--- src/rtl/intr_ctrl.sv ---
// intr_ctrl: memory-mapped interrupt controller. It merges N_SRC edge-triggered
// sources onto the single MCU INTR line. The controller uses fixed priority,
// enables each source separately, needs a software ACK, and then forces a
// holdoff gap before INTR can rise again.

// Per-source slice: it detects a rising edge and keeps the sticky pending bit.
module intr_src_slice (
  input  logic clk_i,
  input  logic rst_i,
  input  logic irq_i,
  input  logic clr_i,
  output logic pend_o
);
  logic irq_q, pend_q, pend_d;

  // A new edge wins over a same-cycle clear (W1C or ACK).
  assign pend_d = (irq_i & ~irq_q) | (pend_q & ~clr_i);
  assign pend_o = pend_q;

  // Remember the previous request level and the pending state.
  always_ff @(posedge clk_i) begin
    if (rst_i) begin
      irq_q  <= 1'b0;
      pend_q <= 1'b0;
    end else begin
      irq_q  <= irq_i;
      pend_q <= pend_d;
    end
  end
endmodule

module intr_ctrl #(
  parameter int          N_SRC     = 4,
  parameter logic [31:0] BASE_ADDR = 32'h1100E000,
  parameter int          HOLDOFF   = 8
) (
  input  logic             CLK,
  input  logic             RESET,
  input  logic [N_SRC-1:0] IRQ_IN,
  input  logic [31:0]      IOBUS_ADDR,
  input  logic [31:0]      IOBUS_OUT,
  input  logic             IOBUS_WR,
  output logic [31:0]      RDATA,
  output logic             HIT,
  output logic             INTR
);
  typedef enum logic [1:0] {S_IDLE, S_ASSERT, S_HOLD} state_e;

  // The ACK transition loads HOLDOFF-1. Because HOLD leaves straight to ASSERT,
  // INTR stays low for exactly HOLDOFF cycles.
  localparam logic [7:0] HOLD_LOAD = 8'(HOLDOFF - 1);

  state_e           state_q;
  logic [7:0]       cnt_q;
  logic             intr_q;
  logic [N_SRC-1:0] en_q;
  logic [N_SRC-1:0] pend;
  logic [N_SRC-1:0] clr_vec;
  logic [N_SRC-1:0] act_vec;
  logic             active;
  logic [3:0]       cause_idx;
  logic [1:0]       off;
  logic             we, en_wr, w1c_wr, ack_wr;
  logic [3:0]       ack_id;
  logic [31:0]      rdata;
  logic             unused_wdata;

  // Decode the window. Only word-aligned addresses inside the 16-byte block hit.
  assign HIT    = (IOBUS_ADDR[31:4] == BASE_ADDR[31:4]) && (IOBUS_ADDR[1:0] == 2'b00);
  assign off    = IOBUS_ADDR[3:2];
  assign we     = IOBUS_WR & HIT;
  assign en_wr  = we && (off == 2'd0);
  assign w1c_wr = we && (off == 2'd1);
  assign ack_wr = we && (off == 2'd3);
  assign ack_id = IOBUS_OUT[3:0];

  assign unused_wdata = ^IOBUS_OUT;

  assign act_vec = pend & en_q;
  assign active  = |act_vec;

  // Build the clear mask. An ACK id beyond N_SRC matches no slice.
  always_comb begin
    clr_vec = '0;
    for (int i = 0; i < N_SRC; i++) begin
      clr_vec[i] = (w1c_wr & IOBUS_OUT[i]) | (ack_wr && (ack_id == 4'(i)));
    end
  end

  // Find the lowest-index enabled pending source.
  always_comb begin
    cause_idx = 4'd0;
    for (int i = N_SRC - 1; i >= 0; i--) begin
      if (act_vec[i]) cause_idx = 4'(i);
    end
  end

  // Read mux: returns zero when the window is not hit and for the ACK register.
  always_comb begin
    rdata = '0;
    if (HIT) begin
      case (off)
        2'd0: rdata[N_SRC-1:0] = en_q;
        2'd1: rdata[N_SRC-1:0] = pend;
        2'd2: begin
          rdata[31]  = active;
          rdata[3:0] = cause_idx;
        end
        default: rdata = '0;
      endcase
    end
  end
  assign RDATA = rdata;

  genvar g;
  generate
    for (g = 0; g < N_SRC; g++) begin : g_src
      intr_src_slice u_src (
        .clk_i  (CLK),
        .rst_i  (RESET),
        .irq_i  (IRQ_IN[g]),
        .clr_i  (clr_vec[g]),
        .pend_o (pend[g])
      );
    end
  endgenerate

  // ENABLE register.
  always_ff @(posedge CLK) begin
    if (RESET)      en_q <= '0;
    else if (en_wr) en_q <= IOBUS_OUT[N_SRC-1:0];
  end

  // INTR handshake FSM with a registered INTR output.
  always_ff @(posedge CLK) begin
    if (RESET) begin
      state_q <= S_IDLE;
      cnt_q   <= 8'd0;
      intr_q  <= 1'b0;
    end else begin
      case (state_q)
        S_IDLE: begin
          if (active) begin
            state_q <= S_ASSERT;
            intr_q  <= 1'b1;
          end
        end
        S_ASSERT: begin
          if (ack_wr) begin
            state_q <= S_HOLD;
            cnt_q   <= HOLD_LOAD;
            intr_q  <= 1'b0;
          end else if (!active) begin
            state_q <= S_IDLE;
            intr_q  <= 1'b0;
          end
        end
        S_HOLD: begin
          if (cnt_q != 8'd0) begin
            cnt_q <= cnt_q - 8'd1;
          end else if (active) begin
            state_q <= S_ASSERT;
            intr_q  <= 1'b1;
          end else begin
            state_q <= S_IDLE;
          end
        end
        default: begin
          state_q <= S_IDLE;
          intr_q  <= 1'b0;
        end
      endcase
    end
  end

  assign INTR = intr_q;
endmodule

--- config.mk ---
export PLATFORM = ihp-sg13g2
export DESIGN_NAME = intr_ctrl
export DESIGN_NICKNAME = d
export VERILOG_FILES = /design/src/rtl/intr_ctrl.sv
export SDC_FILE = /design/constraint.sdc
export NUM_CORES = 1
export LEC_CHECK = 0
export BUFFER_PORTS_ARGS = -buffer_cell sg13g2_buf_2
export CORE_AREA = 18 18 116 119
export CTS_BUF_LIST = sg13g2_buf_2 sg13g2_buf_4 sg13g2_buf_8
export DETAILED_ROUTE_END_ITERATION = 6
export DIE_AREA = 0 0 134 137
export PLACE_DENSITY = 0.63
export SETUP_SLACK_MARGIN = 0.3
export SLEW_MARGIN = 10
export SYNTH_ARGS = -nofsm -noshare
export SYNTH_HDL_FRONTEND = slang
export SYNTH_SLANG_ARGS = --single-unit
--- constraint.sdc ---
create_clock -name CLK -period 1.9 [get_ports CLK]
set_clock_uncertainty 0.1 [all_clocks]
set_input_delay 0.38 -clock CLK [delete_from_list [all_inputs] [get_ports CLK]]
set_output_delay 0.38 -clock CLK [all_outputs]
set_load 0.01 [all_outputs]
==> load_flow_metrics.sql, run 1 <==
INSERT INTO impl_metrics (metric_group, metric, value, unit) VALUES
('run_status', 'status', 'completed', ''),
('floorplanning', 'fp.dieArea', '0.0184', 'mm2'),
('cells_and_area', 'fin_area', '0.00364', 'mm2'),
('power', 'clock_power_share', '0.214', ''),
('power', 'share_comb_of_total_power', '0.097', ''),
('cts', 'cts_htree_levels', '2', ''),
('place', 'place.detailed.hpwl', '4.94', 'mm'),
('floorplanning', 'fp.dieH', '137', 'um'),
('timing', 'rsz_0062_raised_after_global_routing', 'true', ''),
('worst_setup_path', 'worstSetupEndpointType', 'output pin', ''),
('power', 'finalPower', '970', 'uW'),
('logic_synthesis', 'synth.top_cells.by_area', 'sg13g2_dfrbpq_1, sg13g2_buf_1, sg13g2_a21oi_1', ''),
('routing', 'antenna_violating_nets_post_route', '0', ''),
('run', 'maxCapViolations', '0', ''),
('place', 'gp_routability_congestion', '0.483', ''),
('place', 'portBuffers', '49', ''),
('logic_synthesis', 'ys_warn_count', '1', ''),
('place', 'place_inst', '263', ''),
('logic_synthesis', 'synth-seq-area-share', '0.404', ''),
('cells_and_area', 'instances_no_fill', '281', ''),
('cts', 'number_of_cts_inserted_buffers', '5', ''),
('timing', 'final.hold.worst_slack', '0.213', 'ns'),
('worst_hold_path', 'min-delay-start', 'INTR', ''),
('logic_synthesis', 'synth_register_bits', '23', ''),
('routing', 'drt_first_pass_iters', '4', ''),
('worst_setup_path', 'r2r_slack', '0.51', 'ns'),
('timing', 'finalCriticalPeriod', '1.81', 'ns'),
('routing', 'drt_drc_violations_left', '0', ''),
('worst_setup_path', 'critical_path_data_required_time', '1.42', 'ns'),
('power', 'total_leakage_power', '0.384', 'uW'),
('cts', 'clock-root-buffer', 'sg13g2_buf_4', ''),
('worst_setup_path', 'worst_setup_sp', 'IOBUS_ADDR[18]', ''),
('grt', 'first_global_vias', '1447', ''),
('routing', 'routedLengthmetal2', '3.29', 'mm'),
('power', 'power-per-cell-area', '267', 'mW/mm2'),
('logic_synthesis', 'yosys.area.top_type', 'sg13g2_dfrbpq_1', ''),
('power', 'vdd_ir_drop_max', '1.38', 'mV'),
('grt', 'grt.overflow.total', '0', ''),
('floorplanning', 'floorplan.tapcells', '0', ''),
('logic_synthesis', 'post_synth.cell_area_avg', '14.4', 'um2'),
('logic_synthesis', 'post-synth-top-count-cell', 'sg13g2_buf_1', ''),
('worst_setup_path', 'ff2ff_path_depth', '6', ''),
('grt', 'largest_net_degree_at_the_start_of_global_routing', '9', ''),
('cts', 'clk_latency', '0.19', 'ns'),
('floorplanning', 'std_cell_rows', '26', ''),
('worst_setup_path', 'crit_path_max_fanout', '4', ''),
('cells_and_area', 'final_layout_size_suffix_gt1_frac', '0.249', ''),
('worst_hold_path', 'holdCritPathClass', 'flip-flop to flip-flop', ''),
('worst_setup_path', 'regToRegEndpoint', 'cnt_q[1]', ''),
('grt', 'grt_first_pass_wirelength', '9.30', 'mm'),
('power', 'cell_internal_pwr', '806', 'uW'),
('cts', 'clk_pin_slew', '0.05', 'ns'),
('grt', 'antenna_found_initial', '0', ''),
('routing', 'route.vias.total', '1438', ''),
('cts', 'holdBufCountCts', '0', ''),
('worst_hold_path', 'hold_path_end', 'INTR', ''),
('cells_and_area', 'num_antenna_cells', '0', ''),
('routing', 'drt_iter0_drc', '43', ''),
('logic_synthesis', 'synthDistinctLibCells', '31', ''),
('worst_setup_path', 'cp-start-kind', 'primary input', ''),
('cts', 'max-clock-path-buffers', '2', ''),
('routing', 'routedWlPerCell', '22.6', 'um'),
('worst_setup_path', 'worstPathArrival', '1.33', 'ns'),
('power', 'switchingPower', '164', 'uW'),
('floorplanning', 'die_w', '134', 'um'),
('logic_synthesis', 'postSynth.topFlopCell', 'sg13g2_dfrbpq_1', ''),
('logic_synthesis', 'mappedNetlistArea', '0.00279', 'mm2'),
('timing', 'max_slew.worst_pin.slew', '0.422', 'ns'),
('timing', 'setup-violations-final', '0', ''),
('routing', 'route.detailed.vias_per_inst', '5.12', ''),
('routing', 'metal4_wirelength', '119', 'um');
## flip-flops by register name, indices dropped and copies added (netlist names)
register	count
en_q	4
state_q	2
g_src.u_src.irq_q	4
INTR	1
g_src.u_src.pend_o	4
cnt_q	8
## worst max-delay path by stage
stage,cells past startpoint,slack (ns),end
after floorplan,6,0.28,RDATA[31]
after global placement,7,0.09,RDATA[31]
after detailed placement,7,0.09,RDATA[31]
after CTS,7,0.11,RDATA[3]
after global routing,7,-0.002,RDATA[2]
final,7,0.09,RDATA[2]
## final cells by class
type | count | area (um2)
Inverter | 7 | 39.9
Clock buffer | 5 | 72.6
Tie cell | 50 | 363
Clock inverter | 1 | 5.44
Multi-Input combinational cell | 127 | 1360
Sequential cell | 23 | 1130
Fill cell | 629 | 5940
Timing Repair Buffer | 68 | 671
## power by group through the flow
stage / clock network [uW] / registers (uW) / logic, uW
2_1_floorplan: 0 / 675 / 53.7
3_3_place_gp: 0 / 677 / 80.5
3_5_place_dp: 0 / 677 / 81.5
4_1_cts: 217 / 668 / 88.0
5_1_grt: 236 / 668 / 104
6_report: 208 / 669 / 93.7
## timing repair
action	CTS	global route
setup buffers	9	3
hold endpoints to repair	0	0
gates resized for setup	5	6
pin swaps	5	18
setup endpoints to repair	6	21
## kinds of logic after synthesis
kind of cell	count (synthesis)	share of synthesized area
AOI/OAI and AO/OA	41	0.145
and+or+nand+nor	82	0.305
other	2	0.00520
buffers and inverters	42	0.116
muxes	4	0.0260
DFF	23	0.404
## worst max-delay path, cell delays in order
cell            delay [ns]
sg13g2_buf_2          0.06
sg13g2_nor4_2         0.14
sg13g2_nand4_1        0.19
sg13g2_or4_1          0.26
sg13g2_buf_2          0.11
sg13g2_nor3_2         0.09
sg13g2_buf_2          0.11
## cell usage in the layout (no fill, tap or decap), types with 4 or more instances in the layout
cell / netlist / final
sg13g2_buf_4: 4 / 6
sg13g2_nor4_1: 5 / 5
sg13g2_or2_1: 4 / 4
sg13g2_buf_2: 1 / 46
sg13g2_buf_1: 30 / 17
sg13g2_tielo: 1 / 27
sg13g2_a22oi_1: 6 / 6
sg13g2_nor4_2: 5 / 5
sg13g2_mux2_1: 4 / 4
sg13g2_dfrbpq_1: 23 / 23
sg13g2_nand3_1: 9 / 9
sg13g2_nor3_1: 6 / 4
sg13g2_a21oi_1: 20 / 18
sg13g2_tiehi: 1 / 23
sg13g2_o21ai_1: 10 / 10
sg13g2_nor2b_1: 17 / 17
sg13g2_nand2b_1: 6 / 6
sg13g2_nand2_1: 5 / 5
sg13g2_or4_1: 4 / 4
sg13g2_inv_1: 7 / 7
sg13g2_nor2_1: 8 / 7
## per-stage QoR
| step | util | TNS, ns |
|---|---|---|
| 2_1_floorplan | - | 0 |
| 3_3_place_gp | 0.350 | 0 |
| 3_5_place_dp | 0.350 | 0 |
| 4_1_cts | 0.373 | 0 |
| 5_1_grt | 0.380 | -0.00216 |
| 6_report | 0.380 | 0 |
## layer usage
layer	global-route usage	vias to the layer above	part of all wire
Metal1	-	803	-
Metal2	0.111	613	0.52
Metal3	0.0732	22	0.46
Metal4	0	0	0.019
Metal5	0	-	0
No activity file was read; power rests on OpenSTA's default activity.
==> inputs of run 2 (changes only) <==
--- a/config.mk
+++ b/config.mk
@@ -6,11 +6,11 @@
 export NUM_CORES = 1
 export LEC_CHECK = 0
 export BUFFER_PORTS_ARGS = -buffer_cell sg13g2_buf_2
-export CORE_AREA = 18 18 116 119
+export CORE_AREA = 18 18 109 112
 export CTS_BUF_LIST = sg13g2_buf_2 sg13g2_buf_4 sg13g2_buf_8
 export DETAILED_ROUTE_END_ITERATION = 6
-export DIE_AREA = 0 0 134 137
-export PLACE_DENSITY = 0.63
+export DIE_AREA = 0 0 127 130
+export PLACE_DENSITY = 0.71
 export SETUP_SLACK_MARGIN = 0.3
 export SLEW_MARGIN = 10
 export SYNTH_ARGS = -nofsm -noshare
==> run 2 against run 1 <==
Against the previous run:
- maximum frequency grew 2.9%
- highest routed layer unchanged
- utilization grew 7.2 points
- first-iteration DRC count grew 49%
==> load_flow_metrics.sql, run 2 (synthesis gave the netlist of run 1 again) <==
INSERT INTO impl_metrics (metric_group, metric, value, unit) VALUES
('cells_and_area', 'top_register', 'cnt_q', ''),
('floorplanning', 'floorplan.initialDensity', '0.339', ''),
('grt', 'largest_net_degree_at_the_start_of_global_routing', '9', ''),
('worst_setup_path', 'path_cells', 'buf_8 -> nor4_2 -> nand4_1 -> or4_1 -> buf_8 -> nor3_2 -> buf_2', ''),
('power', 'clock_power_share', '0.211', ''),
('grt', 'antenna_found_initial', '0', ''),
('routing', 'antenna_violating_nets_post_route', '0', ''),
('cells_and_area', 'nFillCells', '516', ''),
('floorplanning', 'fp.dieArea', '0.0165', 'mm2'),
('routing', 'drt_iter0_drc', '64', ''),
('routing', 'drt_drc_violations_left', '0', ''),
('worst_setup_path', 'worst-path-buf-inv', '3', ''),
('routing', 'routedWlPerCell', '22.2', 'um'),
('worst_setup_path', 'worstPathArrival', '1.28', 'ns'),
('cells_and_area', 'layout-area-overhead-vs-synth', '33.1', '%'),
('worst_setup_path', 'cp-start-kind', 'primary input', ''),
('cells_and_area', 'layout_commonest_cell', 'sg13g2_buf_2', ''),
('routing', 'route.vias.total', '1448', ''),
('timing', 'rsz_0062_raised_after_global_routing', 'true', ''),
('timing', 'tns', '0', 'ns'),
('worst_setup_path', 'crit_slowest_cell', 'sg13g2_or4_1', ''),
('floorplanning', 'floorplan.tapcells', '0', ''),
('cts', 'holdBufCountCts', '0', ''),
('cells_and_area', 'final_layout_size_suffix_gt1_frac', '0.254', ''),
('grt', 'first_global_vias', '1440', ''),
('cts', 'cts_sinks', '23', ''),
('timing', 'slew_violations', '0', ''),
('routing', 'drt_first_pass_iters', '4', ''),
('timing', 'drv_fanout', '0', ''),
('power', 'cell_internal_pwr', '811', 'uW'),
('power', 'vdd_ir_drop_max', '1.23', 'mV'),
('run', 'maxCapViolations', '0', ''),
('timing', 'finalCriticalPeriod', '1.76', 'ns'),
('timing', 'clock.fmax', '567', 'MHz'),
('cells_and_area', 'number_of_flip_flops_under_the_largest_register_name', '8', ''),
('floorplanning', 'floorplan.io_pins', '105', ''),
('routing', 'routed_wirelength', '6.29', 'mm'),
('power', 'total_leakage_power', '0.296', 'uW'),
('run_status', 'status', 'completed', ''),
('worst_hold_path', 'holdCritPathClass', 'flip-flop to flip-flop', ''),
('worst_setup_path', 'critical_path.top_delay_family', 'simple AND/OR/NAND/NOR gates', ''),
('power', 'share_comb_of_total_power', '0.102', ''),
('grt', 'total_grt_usage', '0.0485', ''),
('worst_setup_path', 'worstSetupEndpointType', 'output pin', ''),
('cts', 'cts_htree_levels', '2', ''),
('power', 'power-per-cell-area', '262', 'mW/mm2'),
('cts', 'number_of_cts_inserted_buffers', '5', ''),
('power', 'power.switching_fraction', '0.166', ''),
('cts', 'tritoncts_clock_tree', 'built', ''),
('timing', 'setup-violations-final', '0', ''),
('power', 'switchingPower', '162', 'uW'),
('power', 'seqPwrFrac', '0.687', ''),
('cts', 'clk_pin_slew', '0.04', 'ns'),
('timing', 'final_hold_viol_count', '0', ''),
('worst_setup_path', 'path_common_cell', 'sg13g2_buf_8', ''),
('cts', 'clk_latency', '0.19', 'ns'),
('floorplanning', 'std_cell_rows', '24', ''),
('cells_and_area', 'most-common-layout-cells', 'sg13g2_buf_2, sg13g2_tielo, sg13g2_dfrbpq_1, sg13g2_tiehi, sg13g2_buf_1', ''),
('place', 'gp_routability_congestion', '0.487', ''),
('place', 'portBuffers', '49', ''),
('place', 'place.detailed.hpwl', '4.87', 'mm'),
('routing', 'route.detailed.vias_per_inst', '5.12', ''),
('floorplanning', 'fp.dieH', '130', 'um'),
('cts', 'clock-root-buffer', 'sg13g2_buf_4', ''),
('timing', 'final.period_utilization', '0.928', ''),
('timing', 'final.hold.worst_slack', '0.209', 'ns'),
('timing', 'max_slew.worst_pin.slew', '0.446', 'ns'),
('worst_setup_path', 'critPathMaxStageDelay', '0.28', 'ns'),
('grt', 'grt_first_pass_wirelength', '9.02', 'mm'),
('worst_setup_path', 'critical_path_data_required_time', '1.42', 'ns'),
('cells_and_area', 'nNetsFinal', '355', ''),
('floorplanning', 'floorplan.core_area', '0.00823', 'mm2'),
('grt', 'grt.overflow.total', '0', ''),
('floorplanning', 'die_w', '127', 'um'),
('timing', 'timing.slew.headroom', '0.822', ''),
('cts', 'max-clock-path-buffers', '2', ''),
('worst_setup_path', 'worst-setup-path-type', 'primary input to output pin', ''),
('cells_and_area', 'num_antenna_cells', '0', ''),
('worst_setup_path', 'crit_path_max_fanout', '5', '');
[run 2: changes by cell type in the layout (fill, tap and decap cells not counted)]
cell	delta
sg13g2_buf_2	-2
sg13g2_buf_1	+2
sg13g2_buf_8	+2
sg13g2_buf_4	-1
sg13g2_nor2_2	+2
sg13g2_nor2_1	-2
sg13g2_buf_16	+1
[run 2: area by class of cell]
type,count,area (um2),area share
multi-input cells,127,1360,0.367
flip-flops and latches,23,1130,0.303
repair buffers,70,746,0.201
tie cells,50,363,0.0976
clock buffers,5,72.6,0.0195
inverters,7,39.9,0.0107
clock inverters,1,5.44,0.00146
[run 2: path summary, 6_finish.rpt]
path,slack [ns],cells past startpoint,start,to
setup / recovery,0.14,7,IOBUS_ADDR[31],RDATA[3]
hold / removal,0.21,2,INTR,INTR
setup reg to reg,0.45,6,cnt_q[0],cnt_q[1]
hold reg to reg,0.21,2,INTR,INTR
[run 2: power groups by stage]
stage               logic (uW)  clock network [uW]  registers [uW]
floorplan                 53.7                   0             675
global placement          80.1                   0             677
detailed placement        82.1                   0             677
CTS                       87.2                 214             668
global route               110                 235             668
finish                    99.3                 205             669
[run 2: worst reg2reg max path, stage by stage (launching register included)]
cell	delay (ns)
sg13g2_dfrbpq_1	0.21
sg13g2_buf_1	0.13
sg13g2_or4_1	0.19
sg13g2_o21ai_1	0.38
sg13g2_a21o_1	0.16
sg13g2_a21o_1	0.11
sg13g2_a21oi_1	0.06
[run 2: per-layer routing]
| metal | up-vias | wire length (um) | GRT usage |
|---|---|---|---|
| Metal1 | 804 | - | - |
| Metal2 | 626 | 3310 | 0.120 |
| Metal3 | 18 | 2870 | 0.0782 |
| Metal4 | 0 | 109 | 0 |
| Metal5 | - | 0 | 0 |
[run 2: through the flow]
stage	util	total power [uW]	cells	setup WS (ns)	area, um2
6_report	0.452	973	283	0.138	3720
5_1_grt	0.452	1010	283	0.0518	3720
4_1_cts	0.434	969	279	0.118	3570
3_5_place_dp	0.407	759	263	0.0848	3350
3_3_place_gp	0.407	757	263	0.0869	3350
2_1_floorplan	-	729	242	0.283	3140
[run 2: repair_timing]
action | CTS | global route
setup endpoints to repair | 6 | 21
setup buffers | 10 | 4
resized for setup | 4 | 13
hold endpoints to repair | 0 | 0
pin swaps | 3 | 22
gates cloned | 0 | 0
==> inputs of run 3 (changes only) <==
--- a/config.mk
+++ b/config.mk
@@ -6,10 +6,10 @@
 export NUM_CORES = 1
 export LEC_CHECK = 0
 export BUFFER_PORTS_ARGS = -buffer_cell sg13g2_buf_2
-export CORE_AREA = 18 18 109 112
+export CORE_AREA = 22 22 113 116
 export CTS_BUF_LIST = sg13g2_buf_2 sg13g2_buf_4 sg13g2_buf_8
 export DETAILED_ROUTE_END_ITERATION = 6
-export DIE_AREA = 0 0 127 130
+export DIE_AREA = 0 0 135 138
 export PLACE_DENSITY = 0.71
 export SETUP_SLACK_MARGIN = 0.3
 export SLEW_MARGIN = 10
==> constraint.sdc (replaced) <==
create_clock -name CLK -period 2.1 [get_ports CLK]
set_clock_uncertainty 0.1 [all_clocks]
set_input_delay 0.42 -clock CLK [delete_from_list [all_inputs] [get_ports CLK]]
set_output_delay 0.42 -clock CLK [all_outputs]
set_load 0.01 [all_outputs]
==> run 3 against run 2 <==
Against the previous run:
- critical path depth stayed put
- first-iteration DRC count rose by 77%
- die area grew 13%
- global-route usage down 0.28 points
- critical endpoint is now RDATA[2]
==> load_flow_metrics.sql, run 3 (synthesis gave the netlist of run 1 again) <==
INSERT INTO impl_metrics (metric_group, metric, value, unit) VALUES
('run_status', 'status', 'completed', ''),
('routing', 'drt_drc_violations_left', '0', ''),
('worst_hold_path', 'hold_path_end', 'g_src[0].u_src.pend_o', ''),
('grt', 'antenna_found_initial', '0', ''),
('grt', 'largest_net_degree_at_the_start_of_global_routing', '9', ''),
('worst_hold_path', 'worst_hold_stages', '2', ''),
('cts', 'clock-root-buffer', 'sg13g2_buf_4', ''),
('floorplanning', 'floorplan.tapcells', '0', ''),
('timing', 'final.period_utilization', '0.868', ''),
('cells_and_area', 'final_layout_size_suffix_gt1_frac', '0.248', ''),
('place', 'gp_routability_congestion', '0.594', ''),
('cts', 'tritoncts_clock_tree', 'built', ''),
('power', 'power-per-cell-area', '247', 'mW/mm2'),
('grt', 'total_grt_usage', '0.0458', ''),
('cells_and_area', 'nFillCells', '526', ''),
('power', 'vdd_ir_drop_max', '1.43', 'mV'),
('worst_setup_path', 'critical_path.top_delay_family', 'simple AND/OR/NAND/NOR gates', ''),
('worst_hold_path', 'min-delay-start', 'g_src[0].u_src.irq_q', ''),
('power', 'finalPower', '877', 'uW'),
('cts', 'cts_htree_levels', '2', ''),
('timing', 'rsz_0062_raised_after_global_routing', 'true', ''),
('cts', 'clk_pin_slew', '0.05', 'ns'),
('worst_hold_path', 'holdCritPathClass', 'flip-flop to flip-flop', ''),
('floorplanning', 'floorplan.initialDensity', '0.339', ''),
('place', 'pre_cts_ws', '0.116', 'ns'),
('worst_setup_path', 'worstSetupEndpointType', 'output pin', ''),
('grt', 'grt.overflow.total', '0', ''),
('routing', 'route.detailed.vias_per_inst', '5.22', ''),
('cts', 'max-clock-path-buffers', '2', ''),
('cells_and_area', 'layout-area-overhead-vs-synth', '27.0', '%'),
('timing', 'finalCriticalPeriod', '1.82', 'ns'),
('cells_and_area', 'num_antenna_cells', '0', ''),
('place', 'portBuffers', '49', ''),
('floorplanning', 'floorplan.io_pins', '105', ''),
('timing', 'tns', '0', 'ns'),
('worst_setup_path', 'critPathMaxStageDelay', '0.25', 'ns'),
('place', 'place.detailed.hpwl', '5.15', 'mm'),
('worst_setup_path', 'path_cells', 'buf_16 -> nor4_2 -> nand4_1 -> or4_1 -> buf_4 -> nor3_2 -> buf_2', ''),
('routing', 'routed_wirelength', '6.19', 'mm'),
('cells_and_area', 'most-common-layout-cells', 'sg13g2_buf_2, sg13g2_tielo, sg13g2_dfrbpq_1, sg13g2_tiehi, sg13g2_a21oi_1', ''),
('grt', 'grt_first_pass_wirelength', '9.44', 'mm'),
('power', 'total_leakage_power', '0.305', 'uW'),
('worst_setup_path', 'worst-path-buf-inv', '3', ''),
('floorplanning', 'fp.dieH', '138', 'um'),
('cts', 'cts_sinks', '23', ''),
('worst_setup_path', 'r2r_slack', '0.76', 'ns'),
('worst_setup_path', 'ff2ff_path_depth', '6', ''),
('cts', 'clk_latency', '0.20', 'ns'),
('timing', 'setup-violations-final', '0', ''),
('timing', 'final.hold.worst_slack', '0.206', 'ns'),
('cells_and_area', 'nNetsFinal', '346', ''),
('routing', 'drt_first_pass_iters', '4', ''),
('worst_setup_path', 'crit_path_max_fanout', '4', ''),
('timing', 'timing.final.ws_setup', '0.276', 'ns'),
('worst_setup_path', 'regToRegEndpoint', 'cnt_q[1]', ''),
('worst_setup_path', 'r2r-start', 'cnt_q[0]', ''),
('floorplanning', 'std_cell_rows', '24', ''),
('floorplanning', 'floorplan.core_area', '0.00823', 'mm2'),
('routing', 'routedWlPerCell', '22.6', 'um'),
('cells_and_area', 'number_of_flip_flops_under_the_largest_register_name', '8', ''),
('worst_setup_path', 'cp-start-kind', 'primary input', ''),
('cells_and_area', 'layout_commonest_cell', 'sg13g2_buf_2', ''),
('cts', 'number_of_cts_inserted_buffers', '5', ''),
('run', 'maxCapViolations', '0', ''),
('timing', 'max_slew.worst_pin.slew', '0.356', 'ns'),
('cells_and_area', 'layout.core_utilization', '0.431', ''),
('timing', 'drv_fanout', '0', ''),
('timing', 'final_hold_viol_count', '0', ''),
('worst_setup_path', 'critical_path_data_required_time', '1.58', 'ns'),
('routing', 'antenna_violating_nets_post_route', '0', ''),
('cells_and_area', 'top_register', 'cnt_q', ''),
('timing', 'timing.slew.headroom', '0.858', ''),
('worst_setup_path', 'worst-setup-path-type', 'primary input to output pin', ''),
('grt', 'first_global_vias', '1467', ''),
('worst_setup_path', 'crit_slowest_cell', 'sg13g2_or4_1', ''),
('floorplanning', 'die_w', '135', 'um'),
('cts', 'holdBufCountCts', '0', ''),
('routing', 'drt_iter0_drc', '113', ''),
('worst_setup_path', 'worstPathArrival', '1.30', 'ns'),
('floorplanning', 'fp.dieArea', '0.0186', 'mm2'),
('timing', 'slew_violations', '0', ''),
('timing', 'clock.fmax', '548', 'MHz'),
('routing', 'route.vias.total', '1431', '');
==> run 3: worst max path at each step <==
stage / startpoint / to / slack [ns] / depth (start not counted)
final: IOBUS_ADDR[0] / RDATA[2] / 0.28 / 7
after global routing: IOBUS_ADDR[0] / RDATA[31] / 0.18 / 7
after CTS: IOBUS_ADDR[0] / RDATA[31] / 0.26 / 7
after detailed placement: IOBUS_ADDR[12] / RDATA[31] / 0.12 / 7
after global placement: IOBUS_ADDR[0] / RDATA[31] / 0.12 / 7
after floorplan: IOBUS_ADDR[21] / RDATA[31] / 0.32 / 6
==> run 3: through the flow <==
step                cell area [um2]  std cells
finish                         3550        274
global placement               3340        262
CTS                            3470        272
floorplan                      3140        242
detailed placement             3340        262
global route                   3550        274
==> run 3: what timing repair did <==
item                       in CTS  in global routing
setup endpoints to repair       6                  5
pin swaps                       3                  1
setup buffers                   4                  2
gates resized for setup         2                  6
==> run 3: worst min-delay path, cell delays in order (launching register included) <==
cell,delay (ns)
sg13g2_dfrbpq_1,0.17
sg13g2_nand2b_1,0.06
sg13g2_a21oi_1,0.05
==> run 3: power by group <==
group	switching [uW]	internal [uW]
sequential	4.86	600
combinational	44.8	37.2
clock	101	89.4
total	151	726
==> run 3: per-layer routing <==
metal / wire, um / share of wire / vias up / GRT usage
Metal1: - / - / 784 / -
Metal5: 0 / 0 / - / 0
Metal2: 3110 / 0.50 / 607 / 0.114
Metal3: 2910 / 0.47 / 40 / 0.0734
Metal4: 165 / 0.027 / 0 / 0
==> run 3: final cells by class <==
class | instances | area (um2) | area share
inverter | 7 | 38.1 | 0.0107
clock buffer | 5 | 72.6 | 0.0205
sequential | 23 | 1130 | 0.318
timing repair buffer | 61 | 591 | 0.167
tie | 50 | 363 | 0.102
multi-input combinational | 127 | 1350 | 0.381
clock inverter | 1 | 5.44 | 0.00153
